`config.mk`:
```
export PLATFORM = ihp-sg13g2
export DESIGN_NAME = conv1d_2nd_mac_engine
export DESIGN_NICKNAME = d
export VERILOG_FILES = /design/src/rtl/conv1d_pkg.sv /design/src/rtl/conv1d_tap3_mac.sv /design/src/rtl/conv1d_2nd_mac_engine.sv
export SDC_FILE = /design/constraint.sdc
export NUM_CORES = 2
export LEC_CHECK = 0
export ABC_AREA = 1
export BUFFER_PORTS_ARGS = -buffer_cell sg13g2_buf_4
export CORE_MARGIN = 20
export CORE_UTILIZATION = 55
export DETAILED_ROUTE_END_ITERATION = 8
export MAX_ROUTING_LAYER = Metal4
export PLACE_DENSITY = 0.71
export SYNTH_ARGS = -nofsm -noshare
export SYNTH_HDL_FRONTEND = slang
export SYNTH_SLANG_ARGS = --single-unit
```
`constraint.sdc`:
```
create_clock -name CLK -period 8.8 [get_ports CLK]
set_input_delay 2.64 -clock CLK [delete_from_list [all_inputs] [get_ports CLK]]
set_output_delay 2.64 -clock CLK [all_outputs]
set_load 0.01 [all_outputs]
```
`src/rtl/conv1d_pkg.sv`:
```
// Shared definitions for the CONV1D stages: default sizing, FSM encoding and the
// output saturation/ReLU helper used by every layer's result stage.
package conv1d_pkg;

  localparam int BIT_WIDTH = 16;
  localparam int FRAC_BITS = 8;
  localparam int NUM_CH    = 8;
  localparam int SEQ_LEN   = 256;
  localparam int ACC_WIDTH = 40;
  localparam int SAT_W     = 64;

  typedef enum logic [1:0] {
    ST_IDLE,
    ST_RUN,
    ST_DRAIN,
    ST_DONE
  } conv_state_t;

  // Clamp to a signed 'bits'-wide range, then optionally zero negatives.
  function automatic logic signed [SAT_W-1:0] sat_relu(
    input logic signed [SAT_W-1:0] val,
    input int                      bits,
    input logic                    relu
  );
    logic signed [SAT_W-1:0] hi;
    logic signed [SAT_W-1:0] lo;
    logic signed [SAT_W-1:0] r;
    hi = (64'sd1 <<< (bits - 1)) - 64'sd1;
    lo = -(64'sd1 <<< (bits - 1));
    r  = val;
    if (val > hi) begin
      r = hi;
    end else if (val < lo) begin
      r = lo;
    end
    if (relu && (r < 0)) begin
      r = '0;
    end
    return r;
  endfunction

endpackage

```
`src/rtl/conv1d_tap3_mac.sv`:
```
// Three-tap signed multiply with a registered full-width sum of the products.
module conv1d_tap3_mac #(
  parameter int BIT_WIDTH = conv1d_pkg::BIT_WIDTH,
  parameter int ACC_WIDTH = conv1d_pkg::ACC_WIDTH
) (
  input  logic                        clk,
  input  logic                        rst,
  input  logic signed [BIT_WIDTH-1:0] x0,
  input  logic signed [BIT_WIDTH-1:0] x1,
  input  logic signed [BIT_WIDTH-1:0] x2,
  input  logic signed [BIT_WIDTH-1:0] k0,
  input  logic signed [BIT_WIDTH-1:0] k1,
  input  logic signed [BIT_WIDTH-1:0] k2,
  output logic signed [ACC_WIDTH-1:0] tap_sum
);

  localparam int PW = 2 * BIT_WIDTH;

  logic signed [PW-1:0]        p0;
  logic signed [PW-1:0]        p1;
  logic signed [PW-1:0]        p2;
  logic signed [ACC_WIDTH-1:0] sum_c;

  always_comb begin
    p0    = x0 * k0;
    p1    = x1 * k1;
    p2    = x2 * k2;
    sum_c = ACC_WIDTH'(p0) + ACC_WIDTH'(p1) + ACC_WIDTH'(p2);
  end

  always_ff @(posedge clk) begin
    if (rst) begin
      tap_sum <= '0;
    end else begin
      tap_sum <= sum_c;
    end
  end

endmodule

```
`src/rtl/conv1d_2nd_mac_engine.sv`:
```
// Second CONV1D layer engine: walks filter/width/channel, drives the tap RAM read port,
// accumulates 3x8 products per output and emits one biased, saturated result per position.
module conv1d_2nd_mac_engine #(
  parameter int   BIT_WIDTH   = conv1d_pkg::BIT_WIDTH,
  parameter int   FRAC_BITS   = conv1d_pkg::FRAC_BITS,
  parameter int   NUM_FILTERS = 16,
  parameter int   NUM_CH      = conv1d_pkg::NUM_CH,
  parameter int   SEQ_LEN     = conv1d_pkg::SEQ_LEN,
  parameter int   ACC_WIDTH   = conv1d_pkg::ACC_WIDTH,
  parameter int   RELU_EN     = 1,
  localparam int  FW          = (NUM_FILTERS > 1) ? $clog2(NUM_FILTERS) : 1
) (
  input  logic                        CLK,
  input  logic                        RST,
  input  logic                        start,
  output logic                        busy,
  output logic                        done,
  output logic                        Read_Enable,
  output logic [2:0]                  Read_Depth,
  output logic [7:0]                  Read_Width,
  input  logic signed [BIT_WIDTH-1:0] data_in_0,
  input  logic signed [BIT_WIDTH-1:0] data_in_1,
  input  logic signed [BIT_WIDTH-1:0] data_in_2,
  output logic [FW+2:0]               Weight_Addr,
  input  logic signed [BIT_WIDTH-1:0] Weight_0,
  input  logic signed [BIT_WIDTH-1:0] Weight_1,
  input  logic signed [BIT_WIDTH-1:0] Weight_2,
  output logic [FW-1:0]               Bias_Addr,
  input  logic signed [BIT_WIDTH-1:0] Bias_in,
  output logic                        out_valid,
  output logic [FW-1:0]               out_filter,
  output logic [7:0]                  out_width,
  output logic signed [BIT_WIDTH-1:0] out_data
);

  import conv1d_pkg::conv_state_t;
  import conv1d_pkg::ST_IDLE;
  import conv1d_pkg::ST_RUN;
  import conv1d_pkg::ST_DRAIN;
  import conv1d_pkg::ST_DONE;
  import conv1d_pkg::SAT_W;
  import conv1d_pkg::sat_relu;

  conv_state_t state, state_nxt;

  logic [FW-1:0] f_cnt;
  logic [7:0]    w_cnt;
  logic [2:0]    c_cnt;
  logic          last_issue;
  logic [FW-1:0] rd_f;

  logic signed [ACC_WIDTH-1:0] tap_sum;
  logic                        s1_valid;
  logic [2:0]                  s1_c;
  logic [FW-1:0]               s1_f;
  logic [7:0]                  s1_w;

  logic signed [ACC_WIDTH-1:0] acc;
  logic                        s2_valid;
  logic                        s2_last;
  logic [FW-1:0]               s2_f;
  logic [7:0]                  s2_w;

  logic signed [SAT_W-1:0] biased;
  logic signed [SAT_W-1:0] res_sat;

  assign last_issue = (f_cnt == FW'(NUM_FILTERS - 1)) &&
                      (w_cnt == 8'(SEQ_LEN - 1)) &&
                      (c_cnt == 3'(NUM_CH - 1));

  always_ff @(posedge CLK) begin
    if (RST) begin
      state <= ST_IDLE;
    end else begin
      state <= state_nxt;
    end
  end

  // Empty means no issued read and no tagged beat left ahead of S3.
  always_comb begin
    state_nxt = state;
    busy      = 1'b0;
    done      = 1'b0;
    case (state)
      ST_IDLE:  if (start) state_nxt = ST_RUN;
      ST_RUN: begin
        busy = 1'b1;
        if (last_issue) state_nxt = ST_DRAIN;
      end
      ST_DRAIN: begin
        busy = 1'b1;
        if (!Read_Enable && !s1_valid && !s2_valid) state_nxt = ST_DONE;
      end
      ST_DONE: begin
        done      = 1'b1;
        state_nxt = ST_IDLE;
      end
      default:  state_nxt = ST_IDLE;
    endcase
  end

  always_ff @(posedge CLK) begin
    if (RST || (state != ST_RUN)) begin
      c_cnt <= '0;
      w_cnt <= '0;
      f_cnt <= '0;
    end else begin
      c_cnt <= c_cnt + 3'd1;
      if (c_cnt == 3'(NUM_CH - 1)) begin
        c_cnt <= '0;
        w_cnt <= w_cnt + 8'd1;
        if (w_cnt == 8'(SEQ_LEN - 1)) begin
          w_cnt <= '0;
          f_cnt <= (f_cnt == FW'(NUM_FILTERS - 1)) ? '0 : f_cnt + FW'(1);
        end
      end
    end
  end

  // Read port is registered, so the first read leaves one edge after RUN is entered.
  always_ff @(posedge CLK) begin
    if (RST) begin
      Read_Enable <= 1'b0;
      Read_Depth  <= '0;
      Read_Width  <= '0;
      rd_f        <= '0;
    end else begin
      Read_Enable <= (state == ST_RUN);
      if (state == ST_RUN) begin
        Read_Depth <= c_cnt;
        Read_Width <= w_cnt;
        rd_f       <= f_cnt;
      end
    end
  end

  assign Weight_Addr = {rd_f, Read_Depth};

  conv1d_tap3_mac #(
    .BIT_WIDTH (BIT_WIDTH),
    .ACC_WIDTH (ACC_WIDTH)
  ) u_mac (
    .clk     (CLK),
    .rst     (RST),
    .x0      (data_in_0),
    .x1      (data_in_1),
    .x2      (data_in_2),
    .k0      (Weight_0),
    .k1      (Weight_1),
    .k2      (Weight_2),
    .tap_sum (tap_sum)
  );

  always_ff @(posedge CLK) begin
    if (RST) begin
      s1_valid <= 1'b0;
      s1_c     <= '0;
      s1_f     <= '0;
      s1_w     <= '0;
    end else begin
      s1_valid <= Read_Enable;
      s1_c     <= Read_Depth;
      s1_f     <= rd_f;
      s1_w     <= Read_Width;
    end
  end

  always_ff @(posedge CLK) begin
    if (RST) begin
      acc      <= '0;
      s2_valid <= 1'b0;
      s2_last  <= 1'b0;
      s2_f     <= '0;
      s2_w     <= '0;
    end else begin
      s2_valid <= s1_valid;
      s2_last  <= s1_valid && (s1_c == 3'(NUM_CH - 1));
      s2_f     <= s1_f;
      s2_w     <= s1_w;
      if (s1_valid) begin
        acc <= (s1_c == '0) ? tap_sum : acc + tap_sum;
      end
    end
  end

  // Bias is looked up with the filter tag of the accumulation being finished.
  assign Bias_Addr = s2_f;

  always_comb begin
    biased  = SAT_W'(acc) + (SAT_W'(Bias_in) <<< FRAC_BITS);
    res_sat = sat_relu(biased >>> FRAC_BITS, BIT_WIDTH, RELU_EN != 0);
  end

  always_ff @(posedge CLK) begin
    if (RST) begin
      out_valid  <= 1'b0;
      out_filter <= '0;
      out_width  <= '0;
      out_data   <= '0;
    end else begin
      out_valid <= s2_valid && s2_last;
      if (s2_valid && s2_last) begin
        out_filter <= s2_f;
        out_width  <= s2_w;
        out_data   <= BIT_WIDTH'(res_sat);
      end
    end
  end

endmodule

```
Word level (Yosys, flattened, before mapping)
Cells that the tools add are included.
- add/subtract/negate cells: 7
- multipliers: 3
- divide/modulo/power cells: 0
- order comparisons: 3
- eq/ne operators: 11
- shifts and indexed selects: 0
- mux-type cells: 12
- bitwise operators: 0
- reduce and logical (&&, ||, !) cells: 16
- operators by type and width (kind ; number):
    $mux 64 ; 2
    $mul 16x16->32 ; 3
    $lt 64x1->1 const B ; 1
    $add 40x24->41 ; 1
    $add 40x40->40 ; 1
    $mux 40 ; 1
    $add 33x32->34 ; 1
    $add 32x32->33 ; 1
    $gt 33x16->1 const B ; 1
    $lt 33x16->1 const B ; 1
    $mux 16 ; 1
    $add 8x1->8 const B ; 1
    $eq 8x8->1 const B ; 1
    $mux 8 ; 1
    $pmux 2 s4 ; 1
    $eq 3x3->1 const B ; 2
    $logic_and 1x1->1 ; 6
    $mux 2 ; 3
    $ne 2x2->1 const B ; 3
    $add 4x1->4 const B ; 1
    $eq 2x2->1 const B ; 2
    $eq 4x4->1 const B ; 1
    $mux 4 ; 1
    $reduce_or 2->1 ; 2
    other kinds (10) ; 13
- register bits after elaboration: 172
- latch bits: 0
- RAM bits: 0
- bits in read-only memories: 0
- input bits: 115
- output and inout bits: 54
- word-level logic and storage cells: 74
- memories: 0

Depth between registers and ports, before layout
- depth after elaboration: 6
- gate-level depth with buffers: 65
- gate-level depth less buffers: 62

Hierarchy
A second synthesis with hierarchy kept.
- cell total of the unflattened synthesis: 7529
- area total of the unflattened synthesis: 81954.9 um2
- modules (own cells, without submodules) (module ; times used ; cells an instance ; area an instance (um2) ; seq. area each (um2)):
    conv1d_tap3_mac ; 1 ; 6254 ; 65606.9 ; 1665.6
    conv1d_2nd_mac_engine ; 1 ; 1275 ; 16348.1 ; 6417.5

Least setup slack after synthesis
OpenSTA, ideal clock, no wires.
- path type: input to register
- from: input port Weight_1[14]
- to: register u_mac.tap_sum[38]
- library setup time: 0.118 ns
- data arrival time: 6.563 ns
- required time: 8.682 ns
- path slack: 2.120 ns
- stages: 40
- buffers on the path: 2
- path through: buf_2 buf_2 nand2_1 xnor2_1 xnor2_1 xnor2_1 xor2_1 xor2_1 xor2_1 xor2_1 xor2_1 xor2_1 xor2_1 xor2_1 xor2_1 xor2_1 xor2_1 xor2_1 [4 not listed] nand2_1 nor2_1 nand2_2 nand2_2 nand2_2 nand2_1 nand2_2 nand2_2 nand3_1 nand2_2 nand2_2 nand2_1 nand2_2 nand2_1 nand2_2 nand2_2 nand2_1 nor2b_1
- word-level cells in the longest chain between the ends: 3
- ends and longest elaborated chain (item ; RTL line ; source):
    start: declaration ; conv1d_2nd_mac_engine.sv:26 ; input logic signed [BIT_WIDTH-1:0] Weight_1,
    $mul 16x16->32 ; conv1d_tap3_mac.sv:26 ; p1 = x1 * k1;
    $add 32x32->33 ; conv1d_tap3_mac.sv:28 ; sum_c = ACC_WIDTH'(p0) + ACC_WIDTH'(p1) + ACC_WIDTH'(p2);
    $add 33x32->34 ; conv1d_tap3_mac.sv:28 ;
    end signal: assignment ; conv1d_tap3_mac.sv:35 ; tap_sum <= sum_c;
    end: declaration ; conv1d_tap3_mac.sv:14 ; output logic signed [ACC_WIDTH-1:0] tap_sum
No other way between the ends.
A chain may end at the register's enable or synchronous reset.

Final worst setup path
- from: input port Weight_1[2]
- to: register u_mac.tap_sum[38]
Same word-level chain as after synthesis.

==> impl_metrics.env <==
export IMPL_cts_num_sinks=165
export IMPL_crit_path_start="Weight_1[2]"
export IMPL_metal4_length_microns=6250
export IMPL_r2r_start="acc[9]"
export IMPL_wl_metal2_microns=89700
export IMPL_hold_violations=0
export IMPL_cts_tree="built"
export IMPL_placedCellCount=7775
export IMPL_syn_inst=7591
export IMPL_rsz0062_at_grt="no"
export IMPL_rows=101
export IMPL_postCtsSetupBuffers=0
export IMPL_clk_pin_slew_ns=0.02
export IMPL_hold_buffers=0
export IMPL_clock_latency_ns=0.30
export IMPL_clockBufferDepth=3
export IMPL_routed_wl_microns=162000
export IMPL_io_pins=169
export IMPL_netlist_cell_type_count=38
export IMPL_synth_seq_cells=165
export IMPL_drc=0
export IMPL_drv_cap=0
export IMPL_period_minus_slack_ns=7.47
export IMPL_num_nets_final=7941
export IMPL_syn2layout_area_growth_pct=3.60
export IMPL_wl_per_cell_microns=20.7
export IMPL_diodes=0
export IMPL_violations="max-fanout violations"
export IMPL_cpLargestDelayFamily="XOR/XNOR gates"
export IMPL_die_x_microns=425
export IMPL_cts_root_buf="buf_16"
export IMPL_grt_pass1_wl_microns=259000
export IMPL_final_util_pct=57.4
export IMPL_drv_fanout=1
export IMPL_die_h_microns=425
export IMPL_placed_cell_area_sq_mm=0.0821
export IMPL_cts_htree_levels=5
export IMPL_stdcell_count=7829
export IMPL_antenna_found_initial=0
export IMPL_avgViaCountPerCell=5.63
export IMPL_initial_core_util_pct=55.4
export IMPL_crit_slowest_cell="a22oi_1"
export IMPL_max_stage_delay_ns=0.29
export IMPL_drv_slew=0
export IMPL_metal3WireLength_microns=66300
export IMPL_hp_class="flop to flop"
export IMPL_setup_tns_ns=0
export IMPL_slew_headroom_pct=68.9
export IMPL_avgSynthCellArea_sq_um=10.7
export IMPL_grt_use_total_pct=15.8
export IMPL_finalClockSkew_ns=0.0141
export IMPL_firstDrtPassIters=5
export IMPL_crit_arrival_ns=7.64
export IMPL_final_cell_mix="1401 x nand2_1, 990 x xnor2_1, 843 x xor2_1"
export IMPL_status="finished with violations"
export IMPL_layout_commonest_cell="nand2_1"
export IMPL_dr_first_iter_drc_count=1900
export IMPL_end_kind="flop"
export IMPL_fill_cells=8756
export IMPL_synth_ff_type="dfrbpq_1"
export IMPL_nWellTaps=0
export IMPL_worst_pin_slew_ns=0.781
export IMPL_cp_start_kind="input pin"
export IMPL_vias=44100
export IMPL_numPortBuffers=167
export IMPL_timing_final_crit_share_pct=84.8
export IMPL_critPathBufInv=4
export IMPL_place_congestion=0.597
export IMPL_first_global_vias=42700
export IMPL_critPathMaxFanout=8
export IMPL_cts_resized=0
export IMPL_synth_yosys_seq_area_share_pct=9.93
export IMPL_grt_max_degree=17
export IMPL_crit_required_ns=8.98
export IMPL_design_area_sq_mm=0.0843
export IMPL_path_class="input pin to flop"
export IMPL_core_area_sq_mm=0.147
export IMPL_syn_area_sq_mm=0.0814
export IMPL_yosys_warnings=1
export IMPL_cts_buffers=49
export IMPL_fmax_mhz=134
export IMPL_grt_ovfl_total=0
export IMPL_post_dp_hpwl_microns=143000
export IMPL_ant_nets=0
export IMPL_drive_above_1_share_pct=5.05
export IMPL_hold_start="s1_w[5]"
export IMPL_finalSetupViolCount=0
export IMPL_cpMostUsedCell="xor2_1"
export IMPL_dieArea_sq_mm=0.180
[routing by layer]
metal | vias up | global-route usage [%] | part of all wire, %
Metal5 | - | - | 0
Metal3 | 946 | 17.6 | 41
Metal1 | 23800 | - | -
Metal2 | 19300 | 29.4 | 55
Metal4 | 0 | 0.139 | 3.8
[synth_stat cells (66+ instances only)]
cell type     n  area share (%)
nand2_1    1401              12
xnor2_1     990              18
xor2_1      843              15
inv_1       762             5.1
nor2_1      658             5.9
a21oi_1     610             6.8
o21ai_1     295             3.3
nand3_1     248             2.8
nor2b_1     244             2.7
nand2b_1    217             2.4
and2_1      180             2.0
a21o_1      174             2.7
buf_1       171             1.5
dfrbpq_1    165             9.9
nand2_2     135             1.8
buf_2       129             1.4
a22oi_1      99             1.3
buf_8        66             1.9
[final timing paths]
kind / to / slack [ns] / cells past startpoint
setup / recovery: u_mac.tap_sum[38] / 1.33 / 41
hold / removal: s2_w[5] / 0.26 / 1
setup reg to reg: out_data[13] / 4.15 / 37
hold reg to reg: s2_w[5] / 0.26 / 1
[kinds of logic after synthesis]
kind of cell,Yosys count,synth area share (%)
multiplexers,1,0.0223
buffers and inverters,1188,11.2
AO/OA/AOI/OAI,1195,14.4
flip-flops,165,9.93
XOR/XNOR,1833,32.7
AND/OR/NAND/NOR,3207,31.7
other,2,0.0178
[registers in the layout (all words and copies together), names as in the netlist, 2 cells and up]
register / cells
Bias_Addr: 4
Read_Depth: 3
Read_Width: 8
acc: 40
c_cnt: 3
f_cnt: 4
out_data: 15
out_filter: 4
out_width: 8
rd_f: 4
s1_c: 3
s1_f: 4
s1_w: 8
s2_w: 8
state: 2
u_mac.tap_sum: 34
w_cnt: 8
[cell type report]
class                   instances  area [sq um]  area share [%]
inverters                     775          4260            5.05
clock inverters                 5          27.2          0.0323
clock buffers                  49          2220            2.64
repair buffers                433          4350            5.17
multi-input cells            6236         64200            76.1
tie cells                     166          1200            1.43
flip-flops and latches        165          8080            9.59
[stage by stage]
step	hold WS (ns)	worst slack [ns]
3_5_place_dp	0.250	1.03
2_1_floorplan	0.246	2.12
3_3_place_gp	0.249	1.22
6_report	0.255	1.33
5_1_grt	0.265	0.779
4_1_cts	0.252	1.39
[worst reg2reg max path: cells and delay by family (launching register included)]
kind,cells,stage delay [ns]
AND/OR/NAND/NOR,20,1.98
XOR/XNOR,1,0.16
buffers and inverters,1,0.21
flip-flops,1,0.23
AO/OA/AOI/OAI,15,1.95
Power is left out: the tool's default activity adds up to more than one toggle a clock period on the data nets, which glitch-free logic cannot reach.
